$ cat config.mk
export PLATFORM = ihp-sg13g2
export DESIGN_NAME = jtcop_gfx_slots
export DESIGN_NICKNAME = d
export VERILOG_FILES = /design/src/rtl/jtcop_gfx_slots.sv
export SDC_FILE = /design/constraint.sdc
export NUM_CORES = 1
export LEC_CHECK = 0
export BUFFER_PORTS_ARGS = -buffer_cell sg13g2_buf_2
export CORE_MARGIN = 20
export CORE_UTILIZATION = 45
export DETAILED_ROUTE_END_ITERATION = 12
export PLACE_DENSITY = 0.84
export SYNTH_ARGS = -nofsm -noshare
export SYNTH_HDL_FRONTEND = slang
export SYNTH_SLANG_ARGS = --single-unit
$ cat constraint.sdc
create_clock -name clk -period 1.5 [get_ports clk]
set_input_delay 0.075 -clock clk [delete_from_list [all_inputs] [get_ports clk]]
set_output_delay 0.075 -clock clk [all_outputs]
set_load 0.05 [all_outputs]
$ cat src/rtl/jtcop_gfx_slots.sv
// Four-slot graphics ROM responder: caches one 32-bit word per slot and fills misses from one
// SDRAM read port with round-robin arbitration. Define JTCOP_SLOTS_HOLD_EN to keep words valid while cs is low.
`timescale 1ns/1ps
module jtcop_gfx_slots #(
    parameter int          AW   = 17,
    parameter logic [21:0] OFF0 = 22'h0,
    parameter logic [21:0] OFF1 = 22'h0,
    parameter logic [21:0] OFF2 = 22'h0,
    parameter logic [21:0] OFF3 = 22'h0
) (
    input  logic            clk,
    input  logic            rst,
    input  logic [3:0]      slot_cs,
    input  logic [4*AW-1:0] slot_addr,
    output logic [127:0]    slot_dout,
    output logic [3:0]      slot_ok,
    output logic            sdram_req,
    output logic [21:0]     sdram_addr,
    input  logic            sdram_ack,
    input  logic            data_rdy,
    input  logic [31:0]     data_read
);
    typedef enum logic [1:0] {IDLE, WAIT_ACK, WAIT_DATA} state_t;

    state_t        r_state;
    logic [1:0]    r_sel;
    logic [1:0]    r_rr;
    logic [AW-1:0] r_cap_addr;
    logic [AW-1:0] r_tag [4];
    logic [31:0]   r_dout [4];
    logic [3:0]    r_valid;

    logic [3:0]    w_miss;
    logic [3:0]    w_drop;
    logic [1:0]    w_pick;
    logic [AW-1:0] w_pick_addr;
    logic [21:0]   w_off;
    logic [21:0]   w_fetch_addr;

    // ok is a pure compare so it falls in the same cycle the requester moves its address.
    always_comb begin
        for (int i = 0; i < 4; i++) begin
            slot_ok[i]            = slot_cs[i] & r_valid[i] & (slot_addr[i*AW +: AW] == r_tag[i]);
            slot_dout[i*32 +: 32] = r_dout[i];
        end
    end

    assign w_miss = slot_cs & ~slot_ok;

    // Scan from the farthest candidate to the nearest so the slot right after r_rr wins.
    always_comb begin
        w_pick = r_rr + 2'd1;
        for (int k = 4; k >= 1; k--) begin
            if (w_miss[r_rr + 2'(k)]) w_pick = r_rr + 2'(k);
        end
    end

    always_comb begin
        case (w_pick)
            2'd0:    w_off = OFF0;
            2'd1:    w_off = OFF1;
            2'd2:    w_off = OFF2;
            default: w_off = OFF3;
        endcase
    end

    assign w_pick_addr  = slot_addr[int'(w_pick)*AW +: AW];
    assign w_fetch_addr = w_off + 22'({w_pick_addr, 1'b0});

`ifdef JTCOP_SLOTS_HOLD_EN
    assign w_drop = 4'b0000;
`else
    // A slot owning the in-flight transaction keeps its state until the fill lands.
    always_comb begin
        for (int i = 0; i < 4; i++) begin
            w_drop[i] = ~slot_cs[i] & ~((r_state != IDLE) && (r_sel == 2'(i)));
        end
    end
`endif

    always_ff @(posedge clk) begin
        if (rst) begin
            r_state    <= IDLE;
            r_sel      <= 2'd0;
            r_rr       <= 2'd3;
            r_cap_addr <= '0;
            r_valid    <= 4'b0000;
            sdram_req  <= 1'b0;
            sdram_addr <= '0;
            // NOTE: the data array is reset too, because slot_dout must read zero after reset.
            for (int i = 0; i < 4; i++) begin
                r_tag[i]  <= '0;
                r_dout[i] <= '0;
            end
        end else begin
            // NOTE: a fill below overrides this clear for the same bit; the last non-blocking write wins.
            r_valid <= r_valid & ~w_drop;
            case (r_state)
                IDLE: begin
                    if (|w_miss) begin
                        r_sel      <= w_pick;
                        r_cap_addr <= w_pick_addr;
                        sdram_addr <= w_fetch_addr;
                        sdram_req  <= 1'b1;
                        r_state    <= WAIT_ACK;
                    end
                end
                WAIT_ACK: begin
                    if (sdram_ack) begin
                        sdram_req <= 1'b0;
                        r_state   <= WAIT_DATA;
                    end
                end
                WAIT_DATA: begin
                    if (data_rdy) begin
                        r_dout[r_sel]  <= data_read;
                        r_tag[r_sel]   <= r_cap_addr;
                        r_valid[r_sel] <= 1'b1;
                        r_rr           <= r_sel;
                        r_state        <= IDLE;
                    end
                end
                default: r_state <= IDLE;
            endcase
        end
    end
endmodule

# Word-level counts from Yosys, hierarchy flattened

Memories as Yosys holds them, arrays and structs flattened.
Cells that the tools add are included.

Register bits after elaboration: 28
RAM bits: 196
Input bits: 108
Output and inout bits: 155
Logic and storage cells: 107
Memories kept: 2

$add $sub $neg: 3
Multipliers: 1
Order comparisons: 6
Eq/ne operators: 12
Shifts and indexed selects: 1
Multiplexer cells: 35
Bitwise logic cells: 25
Reductions and logical operators: 16

Memories:

| name   | depth | bits a word | read ports | clocked after Yosys merged registers in | write ports | RTL line | source |
|---|---|---|---|---|---|---|---|
| r_dout | 4     | 32          | 4          | 0                                       | 4           | 30       | `logic [31:0] r_dout [4];` |
| r_tag  | 4     | 17          | 4          | 0                                       | 4           | 29       | `logic [AW-1:0] r_tag [4];` |

Operators by type and width:

| operator              | count |
|---|---|
| $eq A17 B17 Y1        | 4 |
| $shiftx A68 B8 Y17    | 1 |
| $mux W32              | 1 |
| $reduce_or A32 Y1     | 1 |
| $mux W2               | 9 |
| $mux W17              | 1 |
| $reduce_or A17 Y1     | 1 |
| $lt A2 B3 Y1 const B  | 5 |
| $mux W1               | 15 |
| $and A1 B1 Y1         | 12 |
| $and A4 B4 Y4         | 2 |
| $bmux W1 S2           | 4 |
| $mux W4               | 2 |
| $not A1 Y1            | 8 |
| $not A4 Y4            | 2 |
| $mul A2 B5 Y7 const B | 1 |
| $eq A2 B2 Y1 const B  | 3 |
| $ne A2 B2 Y1 const B  | 3 |
| $pmux W2 S3           | 1 |
| $reduce_and A3 Y1     | 2 |
| $logic_and A1 B1 Y1   | 5 |
| $add A2 B2 Y2 const B | 2 |
| $eq A2 B1 Y1 const B  | 2 |
| $logic_not A2 Y1      | 2 |
| other kinds (8)       | 10 |

# Longest topological paths before layout

Gate-level depths: netlist of the first run.
An unclocked memory read counts as a cell.

Depth in word-level cells: 13
Gate-level depth with buffers: 11
Gate-level depth less buffers: 9

# Least setup slack after synthesis of the first run

Ideal clock, no wire load.

Kind: reg-to-reg
From: memory r_tag[2][3]
To: register r_cap_addr[14]
Setup time: 123 ps
Data arrival time: 1477 ps
Data required time: 1377 ps
Slack: -101 ps
Cell stages (with the launch flop): 12
Path buffers: 2
Period minus slack after synthesis: 1601 ps
Cell sequence: dfrbpq_1 xor2_1 nor4_1 and4_1 nand2_1 a221oi_1 nand3b_1 buf_4 buf_4 mux2_1 o21ai_1 o21ai_1

RTL lines:

| item                   | RTL line | source |
|---|---|---|
| start: declaration     | 29       |  |
| end signal: assignment | 102      | `r_cap_addr <= w_pick_addr;` |
| end: declaration       | 28       | `logic [AW-1:0] r_cap_addr;` |

==> results of run 1 <==
-- report_power, final --
group / total [mW] / switching (mW) / internal (mW)
clock: 4.63 / 1.69 / 2.94
sequential: 8.34 / 0.121 / 8.22
combinational: 1.20 / 0.696 / 0.507
total: 14.2 / 2.51 / 11.7
-- layer usage --
| metal | up-vias | part of all wire, % | GRT usage [%] |
|---|---|---|---|
| Metal1 | 5006 | - | - |
| Metal2 | 4635 | 52 | 28.9 |
| Metal3 | 425 | 42 | 16.8 |
| Metal4 | 2 | 6.0 | 0.588 |
| Metal5 | - | 0.077 | 0 |
-- synthesized netlist by cell type --
cell	n	area share [%]
buf_4	8	0.62
nor4_2	1	0.12
and2_1	3	0.15
buf_2	4	0.20
nor3_1	7	0.34
a22oi_1	166	9.7
a221oi_1	3	0.23
xnor2_1	44	3.4
buf_8	2	0.25
nor4_1	13	0.76
nand2b_1	13	0.63
or2_1	4	0.20
nand4_1	18	1.1
or3_1	1	0.068
a21oi_1	53	2.6
nand3b_1	4	0.27
nand2_1	116	4.5
nor2b_1	3	0.15
xor2_1	24	1.9
buf_1	53	2.1
dfrbpq_1	224	59
and3_1	3	0.21
and4_1	2	0.16
a21oi_2	2	0.16
a21o_1	4	0.27
tielo	1	0.039
inv_1	165	4.8
nand3_1	1	0.049
mux2_2	1	0.11
nor2_2	1	0.059
nor2_1	21	0.82
tiehi	1	0.039
nor3_2	4	0.35
o21ai_1	25	1.2
nand2_2	3	0.18
mux2_1	33	3.2
-- metrics by stage --
| stage | utilization, % | cells |
|---|---|---|
| 2_1_floorplan | - | 1258 |
| 3_3_place_gp | 59.7 | 1731 |
| 3_5_place_dp | 59.7 | 1731 |
| 4_1_cts | 65.5 | 1816 |
| 5_1_grt | 65.7 | 1817 |
| 6_report | 65.7 | 1817 |
-- sequential cells by signal, indices dropped and copies added (netlist names) --
signal	count
r_cap_addr	17
r_dout	128
r_state	2
r_rr	2
r_valid	4
sdram_req	1
r_tag	68
r_sel	2
-- worst max-delay path by stage --
stage	from	to	cells past startpoint
CTS	r_tag[1][4]	r_cap_addr[10]	13
finish	r_tag[3][16]	r_cap_addr[10]	11
global route	r_tag[1][1]	r_cap_addr[10]	12
detailed placement	r_tag[1][3]	r_cap_addr[9]	11
global placement	r_tag[1][3]	r_cap_addr[5]	11
floorplan	r_tag[1][1]	r_cap_addr[14]	11
-- layout make-up --
class	count	share of cell area, %
flip-flops and latches	224	41.1
multi-input cells	573	23.6
repair buffers	593	20.5
tie cells	229	6.22
clock buffers	33	5.19
inverters	165	3.36
-- worst max-delay path: stages (launching register included) --
cell	delay (ns)
dfrbpq_1	0.19
xnor2_1	0.16
nand4_1	0.19
nor3_2	0.20
a21oi_2	0.14
a22oi_1	0.13
nand3b_1	0.14
buf_2	0.13
buf_8	0.10
mux2_1	0.14
o21ai_1	0.07
o21ai_1	0.10
-- timing repair --
item                                    CTS  global route
setup buffers                            18             8
hold endpoints to repair                131             0
endpoints found under the setup margin   61           111
hold buffers                             35             0
pin swaps                                28            32
resized for setup                        40            31
-- cells by family (layout without fill, tap and decap cells) --
group,Yosys count,count (layout),synth area share (%)
AND/OR/NAND/NOR,218,218,10.1
AO/OA/AOI/OAI,253,253,14.2
buffers and inverters,232,791,7.98
other,2,229,0.0781
multiplexers,34,34,3.33
XOR/XNOR,68,68,5.31
flip-flops,224,224,59.1
==> impl_metrics.toml, run 1 <==
[setup_path]
timing.rr.start = "r_tag[3][16]"
startpoint_type = "flip-flop"
path_class = "reg2reg"
crit_arrival_ns = 1.99
critical_path_required_ns = 1.67
reg2reg_depth = 11
r2r_end = "r_cap_addr[10]"
endpoint_kind = "flip-flop"
rrSetupSlack_ns = -0.32
cp_max_fo = 8

[clock_network]
cts_root_buf = "buf_8"
h-tree-depth = 2
clkSinkCount = 224
worstSkewPairLatency_ns = 0.31
cts-buffers-inserted = 33
cts_tree = "done"
clk_pin_slew_ns = 0.03
clockBufferDepth = 3

[drt]
wl_metal2_um = 26900
vias = 10068
vias_per_cell = 5.54
drt-total-wl_um = 51800
wl_metal4_um = 3100
ant_nets = 0
route.detailed.drc = 0
wl_metal3_um = 21800
wl_per_cell_um = 28.5
drt_iter0_markers = 733
drt_pass1_iterations = 5

[min_path]
holdPathEnd = "r_cap_addr[6]"
hold_class = "in2reg"
min_path_cells = 4
min-delay-start = "slot_addr[23]"

[logic_synthesis]
syn_inst = 1031
ys_types = 36
ys.warnings.count = 1
postSynthAreaPerCell_um2 = 18.0
yosysSeqAreaShare_pct = 59.1
ys_ff_latch = 224
synth_area_um2 = 18600

[floorplan]
placeableCoreArea_um2 = 40700
taps = 0
die_h_um = 243
rows = 53
dieArea_um2 = 59200
die_width_um = 243
ios = 263
start_util_pct = 45.7

[sta]
setup_tns_ns = -5.58
max_slew_margin_pct = 89.0
slew_violations = 0
finalCritPeriodShare_pct = 121
holdWs_ns = 0.0829
fin_crit_ns = 1.82
max_clock_freq_mhz = 550
finalHoldViolCount = 0
worst_slack_ns = -0.317
max_slew.worst_pin.slew_ns = 0.277
setup_viol = 22
skew_ns = 0.0140
drv_fanout = 0
grt_setup_unrepaired = "yes"

[cells_and_area]
antennaDiodeCount = 0
regArea_um2 = 11000
drive_above_1_share_pct = 21.9
final_nets = 1927
fin_area_um2 = 26700
fillers = 1913
syn_to_final_growth_pct = 43.9
multi_input_area_um2 = 6320
final_common_cell = "buf_2"
mostFrequentLayoutCells = "buf_2, buf_1, tiehi, dfrbpq_1, a22oi_1"

[pwr]
power_mw = 14.2
power_leakage_nw = 1060
ir_drop_mv = 16.5
power.density_nw_per_um2 = 530

[global_route]
grt.overflow.total = 0
antenna_found_initial = 0
grt_max_degree = 9
grt_pass1_vias = 10086
track_usage_pct = 11.2
grt_pass1_wl_um = 75500

[place]
port_buffers = 257
postPlaceCellArea_um2 = 24300
placement.setup.worst_slack_ns = -0.322
gp_congestion = 0.581
dpl.hpwl_um = 40800

[run_status]
violations = "negative setup slack"
status = "finished, violations left"

[flow_run]
cap_violations = 0
No activity file was read; power rests on OpenSTA's default activity.
==> run 2: changes to the inputs <==
--- a/config.mk
+++ b/config.mk
@@ -6,6 +6,7 @@
 export NUM_CORES = 1
 export LEC_CHECK = 0
 export BUFFER_PORTS_ARGS = -buffer_cell sg13g2_buf_2
+export CORE_ASPECT_RATIO = 0.9
 export CORE_MARGIN = 20
 export CORE_UTILIZATION = 45
 export DETAILED_ROUTE_END_ITERATION = 12
==> constraint.sdc (replaced) <==
create_clock -name clk -period 1.52 [get_ports clk]
set_input_delay 0.076 -clock clk [delete_from_list [all_inputs] [get_ports clk]]
set_output_delay 0.076 -clock clk [all_outputs]
set_load 0.05 [all_outputs]
==> run 2 against run 1 <==
  * The flow still finishes with violations (negative setup slack)
  * Total power decreased by 1.2%
  * Flip-flop and latch count stayed put
  * Via count increased by 1.0%
  * Non-clock buffer count is 2 lower
  * Hold slack lost 0.017 ns
  * Die area about the same
  * Clock skew down 0.0062 ns
  * Sequential power decreased by 1%
  * Sequential share of layout area fell by 0.070 points
  * Clock power is 2% lower
  * Cell count is 0.11% lower
  * Critical path type unchanged
  * Largest power group unchanged
  * Highest routed layer is now Metal4
==> impl_metrics.toml, run 2 (synthesis results as in run 1) <==
[drt]
wl_per_cell_um = 28.9
wl_metal3_um = 22400
vias = 10169
route.detailed.drc = 0
wl_metal4_um = 2810
drt_iter0_markers = 727
vias_per_cell = 5.60
drt_pass1_iterations = 5
wl_metal2_um = 27200
ant_nets = 0
drt-total-wl_um = 52400

[sta]
setup_tns_ns = -5.14
skew_ns = 0.00780
grt_setup_unrepaired = "yes"
fin_crit_ns = 1.81
finalHoldViolCount = 0
slew_violations = 0
setup_viol = 21
drv_fanout = 0
worst_slack_ns = -0.288
finalCritPeriodShare_pct = 119
max_slew.worst_pin.slew_ns = 0.452
max_clock_freq_mhz = 553
max_slew_margin_pct = 82.0

[clock_network]
cts-buffers-inserted = 33
cts_root_buf = "buf_8"
h-tree-depth = 2
clk_pin_slew_ns = 0.03
cts_tree = "done"
worstSkewPairLatency_ns = 0.30
clockBufferDepth = 3
clkSinkCount = 224

[pwr]
power_mw = 14.0
comb_power_share_pct = 8.7
pwr-share-clk_pct = 32.6
p_seq_share_pct = 58.8
p_sw_mw = 2.47
power_leakage_nw = 1050
ir_drop_mv = 11.1
power.density_nw_per_um2 = 523
p_int_mw = 11.5
switching_share_pct = 17.6

[global_route]
grt_max_degree = 9
grt_pass1_vias = 9976
antenna_found_initial = 0
grt.overflow.total = 0
track_usage_pct = 11.2
grt_pass1_wl_um = 76300

[setup_path]
worst_path_most_repeated_cell = "o21ai_1"
path_class = "reg2reg"
path_cells = "xnor2_1, nand4_1, buf_1, nor3_2, a21oi_1, a22oi_1, nand3b_1, buf_2, buf_8, mux2_2, o21ai_1, o21ai_1"
crit_arrival_ns = 1.98
critical_path_required_ns = 1.69
slowest_delay_ns = 0.19
startpoint_type = "flip-flop"
slowest_stage = "dfrbpq_2"
critPathBufInv = 3
cp_max_fo = 5
crit_family = "simple AND/OR/NAND/NOR gates"
endpoint_kind = "flip-flop"

[floorplan]
rows = 50
die_width_um = 254
taps = 0
die_h_um = 233
placeableCoreArea_um2 = 40400
start_util_pct = 46.0
dieArea_um2 = 59200
ios = 263

[min_path]
hold_class = "in2reg"

[cells_and_area]
fillers = 1881
largest_reg_flops = 128
drive_above_1_share_pct = 22.1
syn_to_final_growth_pct = 44.2
antennaDiodeCount = 0
final_nets = 1925
reg.largest.list = "r_dout (128), r_tag (68), r_cap_addr (17)"
final_common_cell = "buf_2"
largest-register = "r_dout"
mostFrequentLayoutCells = "buf_2, buf_1, tiehi, dfrbpq_1, a22oi_1"

[place]
port_buffers = 257
gp_congestion = 0.592
dpl.hpwl_um = 41400

[run_status]
violations = "negative setup slack"
status = "finished, violations left"

[flow_run]
cap_violations = 0
run 2: cell types whose count changed in the layout (fill, tap and decap cells not counted), sizes merged:
cell	before	now
buf	591	589
run 2: what timing repair did:
action / 4_1_cts / 5_1_grt
hold buffers: 35 / 0
resized for setup: 20 / 40
setup buffers: 10 / 11
hold endpoints to repair: 124 / 0
setup endpoints to repair: 23 / 87
pin swaps: 18 / 32
run 2: final cells by class:
| class | count | area [µm²] | area share [%] |
|---|---|---|---|
| multi-input combinational | 573 | 6250 | 23.3 |
| timing repair buffer | 591 | 5610 | 20.9 |
| sequential | 224 | 11000 | 41.0 |
| tie | 229 | 1660 | 6.20 |
| clock buffer | 33 | 1390 | 5.18 |
| inverter | 165 | 898 | 3.35 |
run 2: path summary, 6_finish.rpt:
kind | start | endpoint | slack [ns] | cells after the start
max | r_tag[1][8] | r_cap_addr[12] | -0.29 | 12
max reg2reg | r_tag[1][8] | r_cap_addr[12] | -0.29 | 12
min | slot_cs[0] | r_valid[0] | 0.07 | 3
min reg2reg | r_dout[3][5] | r_dout[3][5] | 0.30 | 2
run 2: power by group through the flow:
| stage | Sequential, mW | Combinational [mW] | Clock [mW] |
|---|---|---|---|
| CTS | 8.23 | 1.12 | 4.59 |
| global placement | 8.29 | 1.02 | 0 |
| global route | 8.24 | 1.30 | 4.79 |
| floorplan | 8.37 | 0.457 | 0 |
| detailed placement | 8.29 | 1.04 | 0 |
| finish | 8.23 | 1.22 | 4.56 |
run 2: per-layer routing:
layer   global-route usage (%)  up-vias  share of wire (%)
Metal1                       -     5008                  -
Metal2                    28.5     4701                 52
Metal3                    17.1      460                 43
Metal4                   0.499        0                5.4
Metal5                       0        -                  0
run 2: through the flow:
| step | util [%] | cell area, µm² | setup slack [ns] | hold WS [ns] | std cells |
|---|---|---|---|---|---|
| 2_1_floorplan | - | 20300 | -0.00302 | 0.182 | 1258 |
| 3_3_place_gp | 60.4 | 24400 | -0.231 | 0.271 | 1730 |
| 3_5_place_dp | 60.4 | 24400 | -0.281 | 0.277 | 1730 |
| 4_1_cts | 65.7 | 26500 | -0.219 | 0.0566 | 1808 |
| 5_1_grt | 66.4 | 26800 | -0.360 | 0.0688 | 1815 |
| 6_report | 66.4 | 26800 | -0.288 | 0.0663 | 1815 |
run 2: worst min-delay path, stage by stage:
cell and delay, ns:
buf_2 0.07, o21ai_1 0.11, a21oi_1 0.06
==> run 3: changes to the inputs <==
--- a/config.mk
+++ b/config.mk
@@ -5,12 +5,13 @@
 export SDC_FILE = /design/constraint.sdc
 export NUM_CORES = 1
 export LEC_CHECK = 0
+export ABC_AREA = 1
 export BUFFER_PORTS_ARGS = -buffer_cell sg13g2_buf_2
 export CORE_ASPECT_RATIO = 0.9
 export CORE_MARGIN = 20
 export CORE_UTILIZATION = 45
 export DETAILED_ROUTE_END_ITERATION = 12
-export PLACE_DENSITY = 0.84
+export PLACE_DENSITY = 0.8
 export SYNTH_ARGS = -nofsm -noshare
 export SYNTH_HDL_FRONTEND = slang
 export SYNTH_SLANG_ARGS = --single-unit
==> constraint.sdc (replaced) <==
create_clock -name clk -period 1.9 [get_ports clk]
set_input_delay 0.095 -clock clk [delete_from_list [all_inputs] [get_ports clk]]
set_output_delay 0.095 -clock clk [all_outputs]
set_load 0.05 [all_outputs]
==> run 3 against run 2 <==
  * Sequential power decreased by 20%
  * Wire length is 12% higher
  * Highest routed layer is now Metal5
  * Cell count increased by 11%
  * Core utilization down 6.3 points
  * Register-to-register slack improved by 0.25 ns
  * Total power fell by 18%
  * Fmax decreased by 6.7%
  * The run still ends with negative setup slack unresolved
==> impl_metrics.toml, run 3 <==
[run_status]
status = "finished, violations left"
violations = "negative setup slack"

[clock_network]
clk_pin_slew_ns = 0.03
worstSkewPairLatency_ns = 0.31
cts-buffers-inserted = 33
clockBufferDepth = 3
h-tree-depth = 2
cts_tree = "done"
clkSinkCount = 224
cts_root_buf = "buf_8"

[setup_path]
worstSetupStartpoint = "r_tag[0][4]"
setup.worst_path.end = "r_cap_addr[16]"
cp_max_fo = 6
crit_arrival_ns = 2.14
timing.rr.start = "r_tag[0][4]"
r2r_end = "r_cap_addr[16]"
reg2reg_depth = 20
path_class = "reg2reg"
startpoint_type = "flip-flop"
critical_path_required_ns = 2.10
endpoint_kind = "flip-flop"
rrSetupSlack_ns = -0.04

[drt]
vias = 11507
drt-total-wl_um = 58700
route.detailed.drc = 0
drt_pass1_iterations = 5
drt_iter0_markers = 855
ant_nets = 0
wl_per_cell_um = 29.2
vias_per_cell = 5.72

[sta]
max_clock_freq_mhz = 516
slew_violations = 0
max_slew.worst_pin.slew_ns = 0.362
grt_setup_unrepaired = "yes"
finalHoldViolCount = 0
fin_crit_ns = 1.94
setup_viol = 6
finalCritPeriodShare_pct = 102
worst_slack_ns = -0.0387
skew_ns = 0.0151
drv_fanout = 0
max_slew_margin_pct = 85.5

[place]
dpl.hpwl_um = 48400
port_buffers = 257
placement.setup.worst_slack_ns = -0.0706
gp_congestion = 0.603

[min_path]
hold_class = "in2reg"
min-delay-start = "data_read[28]"

[floorplan]
placeableCoreArea_um2 = 45500
die_width_um = 268
rows = 53
start_util_pct = 46.1
ios = 263
taps = 0
die_h_um = 245
dieArea_um2 = 65500

[global_route]
grt.overflow.total = 0
grt_pass1_vias = 11210
track_usage_pct = 11.2
grt_max_degree = 9
grt_pass1_wl_um = 84400
antenna_found_initial = 0

[pwr]
power.density_nw_per_um2 = 419
power_leakage_nw = 1290
ir_drop_mv = 8.17
power_mw = 11.5

[logic_synthesis]
yosysTopAreaCellShare_pct = 52.3
ys.warnings.count = 1
ys_types = 33
syn_inst = 1413
ys_ff_latch = 224
synth_flop_cell = "dfrbpq_1"
synthTopCellsByArea = "dfrbpq_1, nand2_1, o21ai_1"
synth_area_leader_cell = "dfrbpq_1"
yosysMostFrequentCell = "nand2_1"
synth_area_um2 = 21000
yosysSeqAreaShare_pct = 52.3
synth_common_cells = "nand2_1, dfrbpq_1, o21ai_1"
postSynthAreaPerCell_um2 = 14.9

[cells_and_area]
syn_to_final_growth_pct = 30.3
final_common_cell = "nand2_1"
mostFrequentLayoutCells = "nand2_1, buf_2, tiehi, o21ai_1, dfrbpq_1"
reg.largest.list = "r_dout (128), r_tag (68), r_cap_addr (17)"
drive_above_1_share_pct = 23.0
antennaDiodeCount = 0
largest_reg_flops = 128
largest-register = "r_dout"
final_nets = 2121

[flow_run]
cap_violations = 0
## run 3: cell count changes in the layout (fill, tap and decap cells not counted), sizes merged, moves of 5 or more
cell / previous run / this run
buf: 589 / 429
nand2: 119 / 360
nand3: 1 / 91
a22oi: 166 / 11
nand4: 18 / 11
o21ai: 25 / 205
nor2: 22 / 105
mux2: 34 / 11
nor2b: 3 / 39
xnor2: 44 / 20
a21oi: 55 / 24
dlygate4sd3: 35 / 12
nand3b: 4 / 9
## run 3: cells by family after synthesis
kind of cell,share of synthesized area [%]
compound gates,10.7
xor+xnor,2.91
buf+inv,7.65
flops,52.3
mux,0.951
other cells,0.0692
simple gates,25.4
## run 3: through the flow
step	instance area (µm²)	hold slack, ns	util (%)	cells	TNS (ns)
floorplan	22600	0.218	-	1640	0
global placement	25300	0.278	55.6	1944	0
detailed placement	25300	0.281	55.6	1944	-0.533
CTS	26900	0.000751	59.2	1993	0
global route	27300	0.00265	60.1	2011	-1.57
finish	27300	0.0204	60.1	2011	-0.0915
## run 3: timing repair
item / 4_1_cts / 5_1_grt
setup endpoints to repair: 15 / 17
hold endpoints to repair: 13 / 0
setup buffers: 4 / 20
pin swaps: 5 / 36
hold buffers: 12 / 0
resized for setup: 10 / 75
## run 3: layer usage
metal / global-route usage [%] / vias to the layer above / wire, µm
Metal1: - / 5673 / -
Metal2: 27.3 / 5291 / 28700
Metal3: 18.2 / 529 / 26200
Metal4: 0.307 / 14 / 3670
Metal5: 0 / - / 81
## run 3: layout make-up
class / count / area (µm²)
Timing Repair Buffer: 408 / 3760
Fill cell: 2431 / 18100
Tie cell: 229 / 1660
Sequential cell: 224 / 11000
Clock buffer: 33 / 1390
Multi-Input combinational cell: 948 / 8530
Inverter: 169 / 992
## run 3: critical path, cell delays in order, from the launching register on
cell and delay, ns:
dfrbpq_1 0.23, inv_2 0.07, nand2_1 0.04, nand4_1 0.14, nor2_2 0.11, nand3_1 0.13
nand3_1 0.10, nand2_2 0.07, nand2_2 0.04, nand2_2 0.05, nand2_2 0.03, nand2_2 0.06
nand3_1 0.08, buf_4 0.13, buf_8 0.08, buf_1 0.06, nand3_1 0.14, nand3_1 0.10
nand2_1 0.07, nor2b_1 0.06, nor2b_1 0.03
## run 3: worst min-delay path by stage
stage / endpoint / slack (ns) / cells past startpoint
after global placement: r_dout[2][14] / 0.28 / 2
after global routing: r_dout[2][2] / 0.003 / 3
after detailed placement: r_dout[3][21] / 0.28 / 2
final: r_dout[0][28] / 0.02 / 3
after CTS: r_dout[2][2] / 0.0008 / 3
after floorplan: r_dout[2][4] / 0.22 / 2
## run 3: power by group
group	switching (mW)	internal (mW)
Sequential	0.0646	6.51
Combinational	0.796	0.410
Clock	1.35	2.32
